**src/rtl/mem_arbiter.sv**
```systemverilog
// Round-robin arbiter multiplexing up to four cores onto one memory port.
// Single outstanding transaction; command, grant and completion are all registered.
module mem_arbiter #(
    parameter int NUM_MASTERS = 2,
    parameter int ADDR_W      = 32
) (
    input  logic                          clk,
    input  logic                          rst,
    input  logic [NUM_MASTERS-1:0]        m_req,
    input  logic [NUM_MASTERS-1:0]        m_we,
    input  logic [NUM_MASTERS*ADDR_W-1:0] m_addr,
    input  logic [NUM_MASTERS*32-1:0]     m_wdata,
    output logic [NUM_MASTERS-1:0]        m_ready,
    output logic [31:0]                   m_rdata,
    output logic                          s_req,
    output logic                          s_we,
    output logic [ADDR_W-1:0]             s_addr,
    output logic [31:0]                   s_wdata,
    input  logic                          s_ready,
    input  logic [31:0]                   s_rdata,
    output logic [1:0]                    grant_id,
    output logic                          busy
);

    localparam int unsigned NM   = NUM_MASTERS;
    localparam logic [1:0]  LAST = 2'(NUM_MASTERS - 1);

    typedef enum logic [1:0] {
        IDLE,
        BUSY,
        DONE
    } state_t;

    state_t                 r_state;
    logic [1:0]             r_ptr;
    logic [1:0]             r_grant;
    logic                   r_busy;
    logic                   r_s_req;
    logic                   r_s_we;
    logic [ADDR_W-1:0]      r_s_addr;
    logic [31:0]            r_s_wdata;
    logic [NUM_MASTERS-1:0] r_ready;
    logic [31:0]            r_rdata;

    // Per-core lanes padded to four so the 2-bit grant index is always in range.
    logic [3:0]        w_req;
    logic [3:0]        w_we;
    logic [ADDR_W-1:0] w_addr  [4];
    logic [31:0]       w_wdata [4];

    for (genvar g = 0; g < 4; g++) begin : g_lane
        if (g < NUM_MASTERS) begin : g_real
            assign w_req[g]   = m_req[g];
            assign w_we[g]    = m_we[g];
            assign w_addr[g]  = m_addr[g*ADDR_W +: ADDR_W];
            assign w_wdata[g] = m_wdata[g*32 +: 32];
        end else begin : g_pad
            assign w_req[g]   = 1'b0;
            assign w_we[g]    = 1'b0;
            assign w_addr[g]  = '0;
            assign w_wdata[g] = '0;
        end
    end

    logic       w_any;
    logic [1:0] w_winner;
    logic [2:0] w_idx;
    logic [1:0] w_next;
    logic [3:0] w_grant_oh;

    // First requester found scanning upward from the priority pointer, with wrap.
    always_comb begin
        w_any    = 1'b0;
        w_winner = '0;
        w_idx    = '0;
        for (int unsigned k = 0; k < NM; k++) begin
            w_idx = 3'(r_ptr) + 3'(k);
            if (w_idx >= 3'(NM)) begin
                w_idx = w_idx - 3'(NM);
            end
            if (!w_any && w_req[w_idx[1:0]]) begin
                w_any    = 1'b1;
                w_winner = w_idx[1:0];
            end
        end
    end

    assign w_next     = (w_winner == LAST) ? 2'd0 : w_winner + 2'd1;
    assign w_grant_oh = 4'b0001 << r_grant;

    always_ff @(posedge clk or posedge rst) begin
        if (rst) begin
            r_state   <= IDLE;
            r_ptr     <= '0;
            r_grant   <= '0;
            r_busy    <= 1'b0;
            r_s_req   <= 1'b0;
            r_s_we    <= 1'b0;
            r_s_addr  <= '0;
            r_s_wdata <= '0;
            r_ready   <= '0;
            r_rdata   <= '0;
        end else begin
            case (r_state)
                IDLE: begin
                    r_ready <= '0;
                    if (w_any) begin
                        r_s_req   <= 1'b1;
                        r_s_we    <= w_we[w_winner];
                        r_s_addr  <= w_addr[w_winner];
                        r_s_wdata <= w_wdata[w_winner];
                        r_grant   <= w_winner;
                        r_ptr     <= w_next;
                        r_busy    <= 1'b1;
                        r_state   <= BUSY;
                    end
                end
                BUSY: begin
                    if (s_ready) begin
                        r_s_req <= 1'b0;
                        if (!r_s_we) begin
                            r_rdata <= s_rdata;
                        end
                        r_ready <= w_grant_oh[NUM_MASTERS-1:0];
                        r_state <= DONE;
                    end
                end
                DONE: begin
                    r_ready <= '0;
                    r_busy  <= 1'b0;
                    r_state <= IDLE;
                end
                default: begin
                    r_state <= IDLE;
                end
            endcase
        end
    end

    assign m_ready  = r_ready;
    assign m_rdata  = r_rdata;
    assign s_req    = r_s_req;
    assign s_we     = r_s_we;
    assign s_addr   = r_s_addr;
    assign s_wdata  = r_s_wdata;
    assign grant_id = r_grant;
    assign busy     = r_busy;

endmodule

```
**config.mk**
```make
export PLATFORM = ihp-sg13g2
export DESIGN_NAME = mem_arbiter
export DESIGN_NICKNAME = d
export VERILOG_FILES = /design/src/rtl/mem_arbiter.sv
export SDC_FILE = /design/constraint.sdc
export NUM_CORES = 1
export LEC_CHECK = 0
export BUFFER_PORTS_ARGS = -buffer_cell sg13g2_buf_2
export CAP_MARGIN = 20
export CORE_ASPECT_RATIO = 1.4
export CORE_MARGIN = 20
export CORE_UTILIZATION = 43
export DETAILED_ROUTE_END_ITERATION = 10
export PLACE_DENSITY = 0.74
export SETUP_SLACK_MARGIN = 0.05
export SYNTH_ARGS = -nofsm -noshare
export SYNTH_HDL_FRONTEND = slang
export SYNTH_SLANG_ARGS = --single-unit
export TNS_END_PERCENT = 1
```
**constraint.sdc**
```tcl
create_clock -name clk -period 4.48 [get_ports clk]
set_input_delay 0.448 -clock clk [delete_from_list [all_inputs] [get_ports clk]]
set_output_delay 0.448 -clock clk [all_outputs]
set_load 0.02 [all_outputs]
```
== Word-level counts from Yosys, hierarchy flattened ==
Index checks and enable logic that the tools add are counted.

* Add/subtract/negate cells: 4
* Magnitude comparators: 6
* Equality and inequality tests: 5
* Shift operators: 1
* Muxes and demuxes: 28
* Bitwise logic cells: 2
* Reductions and logical operators: 13

{| class="wikitable"
|+ Operators with widths
! operator !! count
|-
| 32-bit binary-select mux with 2-bit select || 2
|-
| 32-bit 2-to-1 mux || 4
|-
| 2-bit 2-to-1 mux || 8
|-
| 2-bit by 3-bit < comparator with 1-bit output (second input constant) || 3
|-
| 2-bit case mux with 2 select lines || 2
|-
| 2-bit AND reduction || 4
|-
| 1-bit 2-to-1 mux || 7
|-
| 1-bit binary-select mux with 2-bit select || 3
|-
| 3-bit AND reduction || 2
|-
| 2-bit nonzero test || 3
|-
| 2-bit by 1-bit == test with 1-bit output (second input constant) || 2
|-
| 2-bit inequality test (second input constant) || 2
|-
| 1-bit case mux with 2 select lines || 2
|-
| 2-bit subtractor (second input constant) || 2
|-
| 2-bit by 1-bit adder with 3-bit output (second input constant) || 1
|-
| 3-bit by 2-bit >= comparator with 1-bit output (second input constant) || 1
|-
| 3-bit >= comparator (second input constant) || 1
|-
| 2-bit inverter with 3-bit output || 1
|-
| 2-bit by 1-bit adder with 2-bit output (second input constant) || 1
|-
| 2-bit == test (second input constant) || 1
|-
| 2-bit >= comparator (second input constant) || 1
|-
| 2-bit logical NOT || 1
|-
| 2-bit OR reduction || 1
|-
| 1-bit by 2-bit left shift with 2-bit output (first input constant) || 1
|-
| 3 further kinds || 3
|}

* Flip-flop bits (word level): 107
* Bits of input ports: 167
* Output and inout port bits: 103

== Longest topological paths before layout ==
Gate-level depths: netlist of run 1.

* Depth after elaboration: 12
* Gate-level depth with buffers: 7
* Depth with buffers taken out: 3

== Worst setup path before layout of run 1 ==
No wires, ideal clock.

* Kind: input-to-reg
* Start point: in s_ready
* End point: reg r_rdata[0], in the netlist m_rdata[0]
* Setup time: 0.122 ns
* Arrival: 1.002 ns
* Required time: 4.358 ns
* Slack: 3.356 ns
* Stages: 4
* Buffers on the path: 1
* Cell sequence: nand3b_1 -> nor2_2 -> buf_8 -> mux2_1

* Word-level cells in the longest chain between the ends: 1

{| class="wikitable"
|+ RTL lines
! item !! line !! RTL
|-
| start, declared || 19 || <nowiki>input logic s_ready,</nowiki>
|-
| 3-bit AND reduction (no line) || n/a ||
|-
| end signal, assigned || 122 || <nowiki>r_rdata <= s_rdata;</nowiki>
|-
| end, declared || 43 || <nowiki>logic [31:0] r_rdata;</nowiki>
|}

Every way passes these cells.
A chain may end at the register's enable or synchronous reset.

== Final worst setup path of run 1 ==
* Start point: in m_req[0]
* End point: reg r_s_wdata[0], in the netlist s_wdata[0]

* Word-level cells in the longest chain between the ends: 10

{| class="wikitable"
|+ RTL lines
! item !! line !! RTL
|-
| start, declared || 9 || <nowiki>input logic [NUM_MASTERS-1:0] m_req,</nowiki>
|-
| 1-bit binary-select mux with 2-bit select || 81 || <nowiki>if (!w_any && w_req[w_idx[1:0]]) begin</nowiki>
|-
| 1-bit 2-to-1 mux (implied by the code) || 81 ||
|-
| 1-bit 2-to-1 mux || 81 ||
|-
| 1-bit logical NOT || 81 ||
|-
| 1-bit logical AND || 81 ||
|-
| 2-bit 2-to-1 mux || 81 ||
|-
| 2-bit inverter with 3-bit output (implied by the code) || 111 || <nowiki>r_s_wdata <= w_wdata[w_winner];</nowiki>
|-
| 32-bit binary-select mux with 2-bit select || 111 ||
|-
| 32-bit 2-to-1 mux (implied by the code) (2 in series) || 111 ||
|-
| end signal, assigned || 111 ||
|-
| end, declared || 41 || <nowiki>logic [31:0] r_s_wdata;</nowiki>
|}

Several ways; a longest one is shown, not always the timed one. The select of a mux whose other input is x is not followed.

==> results.txt, run 1 <==
Syn Area/Cell = 19.00 sq um
Most common cell in the netlist = nand4_1
Sequential fraction of the synthesis area = 55.02%
Vias/cell = 6.393
HPWL after DPL = 22240 um
Die Wd = 164.6 um
Max-cap violations = 0
Xor/xnor share of the synthesized area = 0%
Hold violation count in the final report = 0
Top delay family on crit path = buffers and inverters
H-tree depth = 4
Ranking of synthesized cells by area = dfrbpq_1, nand4_1, o21ai_1, nand3_1, mux2_1
RSZ-0062 raised after global routing = false
Power density cells = 344.2 nW/um^2
Switching share of power = 30.18%
Relative slew margins = 88.21%
Final worst slack = 2.718 ns
Yosys warning count = 1
Crit-path cells = buf_2 > nor2_1 > buf_1 > buf_1 > buf_1 > buf_1 > buf_1 > o21ai_1 > nand3_1
Final Cycle Share = 39.34%
Gr usage total = 9.831%
CP startpoint kind = primary input
Share of layout cells above drive strength 1 = 35.62%
Core area = 21150 sq um
Crit path max fanout = 8
Die height = 214.5 um
Mapped cell area = 9350 sq um
Simple-Gate Fraction of Synth Area = 23.15%
# hold bufs at CTS = 0
HP Class = flip-flop to flip-flop
Largest family of logic cells by synthesized area = simple AND/OR/NAND/NOR gates
Clk pwr share = 18.8%
Post-CTS sizing = 0
Final core occ = 59.21%
Post-route ant nets = 0
Tap Count = 0
Routability cong. = 0.6048
Crit end category = flip-flop
Hold WS = 0.2909 ns
Leak pwr = 0.6303 uW
Port Buffers = 268
Crit path DAT = 1.93 ns
Failing checks = max-fanout violations
Largest area contributor in the netlist = dfrbpq_1
Worst VDD drop = 4720 uV
Fin. max-slew vios = 0
Logic pwr share = 33.3%
Fillers = 1103
Peak Freq = 567.4 MHz
Yosys reg bits = 105
Detailed Route WL = 26570 um
CP dominant cell by count = buf_1
Min Tclk post-route = 1.762 ns
Io pins = 270
Compound-gate portion of the synthesized area = 6.908%
Synth Instances = 492
Vias in the first global route = 5384
Status = complete, but fails checks
CTS root buffer = buf_8
CP required = 4.65 ns
Worst Tran Pin Value = 0.2956 ns
Clock transition at path regs = 0.03 ns
Final setup fails = 0
Clk buf depth = 2
# diodes = 0
Drt drc = 0
Top cells by count, synth = nand4_1, dfrbpq_1, o21ai_1, nand3_1, mux2_1
Area fraction of the dominant cell type after synthesis = 55.02%
Initial DRT Pass Iterations = 5
Internal power = 3008 uW
Buf+Inv Stages, Crit Path = 6
CTS tree = done
Register share of total power = 48.0%
Final Non-Filler Cells = 817
Post-CTS setup buffer count = 0
Num Clock Sinks = 105
First-pass GRT wire length = 39070 um
Cells after DPL = 793
Worst path slowest cell = nor2_1
Drt wl/cell = 32.52 um
# rows = 45
Mux cell area share after synthesis = 6.443%
Largest net degree at the start of global routing = 17
Max-fanout violation count = 1
NumNets Final = 979
Fin Setup TNS = 0 ns
Via count = 5223
Mapped Nets = 659
CP Class = primary input to flip-flop
Initial Utilization = 44.21%
Slowest stage delay, CP = 0.26 ns
Total CTS buffers = 17
Initial antenna violation count = 0
Iter 0 DRT Violations = 348
Psw = 1301 uW
Unique cell type count in the Yosys netlist = 24
Die footprint = 35310 sq um
Gr ovfl total = 0
Pre-CTS setup slack = 2.467 ns
Synth Flop Type = dfrbpq_1
Area grow syn2layout = 33.92%
Clock Latency Late Sink = 0.29 ns
Worst Skew = 0.003180 ns
==> worst paths after layout <==
| path | startpoint | to | slack [ns] | cells after the start |
|---|---|---|---|---|
| min in group asynchronous | rst | m_rdata[22]$_DFFE_PP0P_ | 0.45 | 2 |
| max in group asynchronous | rst | s_addr[0]$_DFFE_PP0P_ | 3.00 | 6 |
| max reg2reg | r_ptr[0]$_DFFE_PP0P_ | s_wdata[6]$_DFFE_PP0P_ | 2.94 | 8 |
| max | m_req[0] | s_wdata[0]$_DFFE_PP0P_ | 2.72 | 9 |
| min reg2reg | m_ready[0]$_DFFE_PP0P_ | m_ready[0]$_DFFE_PP0P_ | 0.29 | 2 |
| min | m_ready[0]$_DFFE_PP0P_ | m_ready[0]$_DFFE_PP0P_ | 0.29 | 2 |
==> final cells by class <==
type / instances / area (sq um) / share of cell area (%)
flip-flops and latches: 105 / 5144 / 41.08
multi-input cells: 316 / 3413 / 27.26
clock inverters: 7 / 38.10 / 0.3043
repair buffers: 366 / 3143 / 25.10
clock buffers: 17 / 749.3 / 5.985
inverters: 5 / 27.22 / 0.2174
tie cells: 1 / 7.258 / 0.05796
==> placed cells by master, fill, tap and decap left out, drive strengths merged <==
master  instances
and2            1
or2             2
nor2            3
nand2b          4
nand2           4
dfrbpq        105
tielo           1
a22oi           1
o21ai          69
buf           383
inv            12
mux2           33
nand3          67
a21oi           1
nand3b          1
nand4         130
==> logic make-up after synthesis <==
| logic type | after synthesis |
|---|---|
| AND/OR/NAND/NOR | 212 |
| buffers and inverters | 70 |
| flip-flops | 105 |
| other | 1 |
| AO/OA/AOI/OAI | 71 |
| multiplexers | 33 |
==> worst min-delay path, cell delays in order, from the launching register on <==
cell and delay, ns:
dfrbpq_1 0.17, nand2_1 0.03, a21oi_1 0.05
==> through the flow <==
step                      instance area, sq um  power, uW
final                                    12520       4309
after global routing                     12520       4506
after CTS                                12520       4323
after detailed placement                 11730       3499
after global placement                   11730       3458
after floorplan                           9350       2974
==> state kept, by name (all words and copies together) (netlist names) <==
register and count:
s_we 1, s_req 1, grant_id 1, r_state 2
s_addr 32, s_wdata 32, busy 1, m_rdata 32
m_ready 2, r_ptr 1
==> metal layers <==
| metal | wire, um | track usage [%] |
|---|---|---|
| Metal4 | 950 | 0.07688 |
| Metal3 | 12360 | 15.93 |
| Metal2 | 13250 | 24.17 |
| Metal5 | 0 | 0 |
==> power by group through the flow <==
stage / logic, uW / registers (uW) / clock network [uW]
after global routing: 1550 / 2100 / 855
after floorplan: 693 / 2280 / 0
after detailed placement: 1420 / 2070 / 0
after CTS: 1430 / 2070 / 821
final: 1430 / 2070 / 808
after global placement: 1390 / 2060 / 0
(Power assumes the default switching activity.)
==> run 2, diff against run 1 <==
--- a/config.mk
+++ b/config.mk
@@ -5,13 +5,14 @@
 export SDC_FILE = /design/constraint.sdc
 export NUM_CORES = 1
 export LEC_CHECK = 0
+export ABC_AREA = 1
 export BUFFER_PORTS_ARGS = -buffer_cell sg13g2_buf_2
 export CAP_MARGIN = 20
 export CORE_ASPECT_RATIO = 1.4
 export CORE_MARGIN = 20
 export CORE_UTILIZATION = 43
 export DETAILED_ROUTE_END_ITERATION = 10
-export PLACE_DENSITY = 0.74
+export PLACE_DENSITY = 0.78
 export SETUP_SLACK_MARGIN = 0.05
 export SYNTH_ARGS = -nofsm -noshare
 export SYNTH_HDL_FRONTEND = slang
==> constraint.sdc (replaced) <==
create_clock -name clk -period 1.5 [get_ports clk]
set_input_delay 0.15 -clock clk [delete_from_list [all_inputs] [get_ports clk]]
set_output_delay 0.15 -clock clk [all_outputs]
set_load 0.02 [all_outputs]
==> results.txt, run 2 <==
Area fraction of the dominant cell type after synthesis = 55.23% (+0.21 points)
Mapped cell area = 9313 sq um (-0.39%)
Via count = 5005 (-4.2%)
Placed inst area = 11590 sq um (-1.2%)
HPWL after DPL = 21060 um (-5.3%)
Post-route ant nets = 0 (unchanged)
Total CTS buffers = 17 (unchanged)
Routability cong. = 0.6315 (+4.4%)
Vias/cell = 5.707 (-11%)
Synth Flop Type = dfrbpq_1
Commonest non-fill, non-tap cells in the layout = buf_2, nand3_1, dfrbpq_1, nand2_1, buf_1
CTS tree = done
Final Non-Filler Cells = 877 (+7.3%)
Final Total Pwr = 12520 uW (+190%)
Switching share of power = 29.96% (-0.22 points)
Final core occ = 58.76% (-0.45 points)
Flop-to-flop setup slack = 0.29 ns (-2.65 ns)
CTS root buffer = buf_8
Top delay family on crit path = buffers and inverters
Fin Setup TNS = 0 ns (unchanged)
WL Metal3 = 13020 um (+5.3%)
# hold bufs at CTS = 0 (unchanged)
Metal4 WL = 452 um (-52%)
Clock transition at path regs = 0.03 ns (about the same)
Largest area contributor in the netlist = dfrbpq_1
Post-CTS setup buffer count = 0 (unchanged)
HP Class = primary input to flip-flop
Yosys reg bits = 105 (unchanged)
Mapped Nets = 712 (+8.0%)
Worst Tran Pin Value = 0.2486 ns (-0.04702 ns)
Slowest stage delay, CP = 0.21 ns (-0.05 ns)
Gr ovfl total = 0 (unchanged)
Failing checks = max-fanout violations
Final setup fails = 0 (unchanged)
Commonest non-fill, non-tap cell in the layout = buf_2
Hold violation count in the final report = 0 (unchanged)
Relative slew margins = 90.09% (+1.9 points)
Unique cell type count in the Yosys netlist = 20 (-17%)
Peak Freq = 828.3 MHz
Drt wl/cell = 28.69 um (-12%)
Sequential fraction of the synthesis area = 55.23% (+0.21 points)
Initial antenna violation count = 0 (unchanged)
First-pass GRT wire length = 37300 um (-4.6%)
Clock Latency Late Sink = 0.29 ns (about the same)
# diodes = 0 (unchanged)
Vias in the first global route = 5312 (-1.3%)
Crit path DAT = 1.38 ns (-0.55 ns)
Die height = 214.1 um (-0.16%)
Area grow syn2layout = 32.90%
Core area = 21070 sq um (-0.39%)
Post-CTS sizing = 0 (unchanged)
Psw = 3750 uW (+190%)
Crit-path cells = inv_1 > nand2_1 > nor2_2 > buf_2 > buf_1 > buf_1 > nand3_1 > nand3_1
Worst VDD drop = 16430 uV (+250%)
Crit end category = flip-flop
Initial DRT Pass Iterations = 4 (-1)
Die Wd = 164.4 um (-0.15%)
Top cells by count, synth = nand3_1, dfrbpq_1, nand2_1, nand4_1
Drt drc = 0 (unchanged)
Ranking of synthesized cells by area = dfrbpq_1, nand3_1, nand2_1, nand4_1, buf_8
Buf+Inv Stages, Crit Path = 4 (-2)
Clk buf depth = 2 (unchanged)
Largest net degree at the start of global routing = 17 (unchanged)
# rows = 45 (unchanged)
Io pins = 270 (unchanged)
Uppermost layer routed = Metal5
Register share of total power = 48.6% (+0.6 points)
Initial Utilization = 44.21% (about the same)
Num Clock Sinks = 105 (unchanged)
Gr usage total = 9.529% (-0.30 points)
Detailed Route WL = 25160 um (-5.3%)
CP startpoint kind = flip-flop
Max-fanout violation count = 1 (unchanged)
Worst path slowest cell = dfrbpq_1
Most common cell in the netlist = nand3_1
Max-cap violations = 0 (unchanged)
Crit path max fanout = 8 (unchanged)
CP required = 1.67 ns (-2.98 ns)
Post-route cell area = 12380 sq um (-1.1%)
Min Tclk post-route = 1.207 ns
Fin. max-slew vios = 0 (unchanged)
Wl on Metal2 = 11670 um (-12%)
Yosys warning count = 1 (unchanged)
Leak pwr = 0.6247 uW (-0.88%)
Cells after DPL = 853 (+7.6%)
Clk pwr share = 19.2% (+0.4 points)
Final Cycle Share = 80.49%
Port Buffers = 268 (unchanged)
Status = complete, but fails checks
Tap Count = 0 (unchanged)
Syn Area/Cell = 17.09 sq um (-10%)
Share of layout cells above drive strength 1 = 34.44% (-1.2 points)
H-tree depth = 4 (unchanged)
Internal power = 8767 uW (+190%)
Die footprint = 35200 sq um (-0.31%)
NumNets Final = 1039 (+6.1%)
Power density cells = 1011 nW/um^2 (+190%)
Iter 0 DRT Violations = 213 (-39%)
RSZ-0062 raised after global routing = false
CP Class = flip-flop to flip-flop
Synth Instances = 545 (+11%)
Worst Skew = 0.003217 ns (+0.00003620 ns)
Logic pwr share = 32.2% (-1.1 points)
-- run 2: cell count changes after synthesis, sizes merged, moves of 2 or more --
| cell | change |
|---|---|
| mux2 | -33 |
| nand2 | +100 |
| or2 | -2 |
| nand2b | -2 |
| inv | +37 |
| nand3 | +63 |
| buf | -13 |
| o21ai | -30 |
| nand4 | -65 |
-- run 2: metal layers --
| metal | global-route usage (%) | up-vias |
|---|---|---|
| Metal1 | - | 2630 |
| Metal2 | 20.92 | 2264 |
| Metal3 | 17.41 | 107 |
| Metal4 | 0.06426 | 4 |
| Metal5 | 0 | - |
-- run 2: worst paths after layout --
check | from | end | depth (start not counted)
worst max-delay path | r_state[0]$_DFFE_PP0P_ | s_addr[26]$_DFFE_PP0P_ | 8
worst min-delay path | s_ready | r_state[0]$_DFFE_PP0P_ | 2
worst max register to register | r_state[0]$_DFFE_PP0P_ | s_addr[26]$_DFFE_PP0P_ | 8
worst min register to register | m_rdata[7]$_DFFE_PP0P_ | m_rdata[7]$_DFFE_PP0P_ | 2
max in group asynchronous | rst | s_wdata[21]$_DFFE_PP0P_ | 4
min in group asynchronous | rst | r_state[0]$_DFFE_PP0P_ | 2
-- run 2: kinds of logic after synthesis --
family	share of synthesized area, %
AO/OA/AOI/OAI	3.915
AND/OR/NAND/NOR	29.16
buffers and inverters	11.61
flip-flops	55.23
other	0.07793
-- run 2: power groups by stage --
stage	Clock (uW)	Sequential, uW	Combinational [uW]
after floorplan	0	6760	1980
after global placement	0	6090	3980
after detailed placement	0	6100	4050
after CTS	2450	6080	4060
after global routing	2550	6180	4420
final	2410	6080	4030
-- run 2: worst reg2reg max path, stage delays in order, from the launching register on --
cell and delay (ns):
dfrbpq_1 0.21, inv_1 0.06, nand2_1 0.06, nor2_2 0.10
buf_2 0.15, buf_1 0.17, buf_1 0.19, nand3_1 0.11
nand3_1 0.05
-- run 2: cell type report --
type / count / area [sq um]
clock buffers: 17 / 749.3
repair buffers: 360 / 3115
inverters: 42 / 243.1
tie cells: 1 / 7.258
fillers: 1159 / 8687
clock inverters: 7 / 38.10
multi-input cells: 345 / 3081
flip-flops and latches: 105 / 5144
-- run 2: through the flow --
| stage | worst slack [ns] | hold slack (ns) |
|---|---|---|
| finish | 0.2927 | 0.02954 |
| global placement | 0.3189 | 0.2783 |
| global route | 0.1703 | 0.01589 |
| floorplan | 0.2233 | 0.2311 |
| CTS | 0.2857 | 0.006373 |
| detailed placement | 0.2638 | 0.2801 |
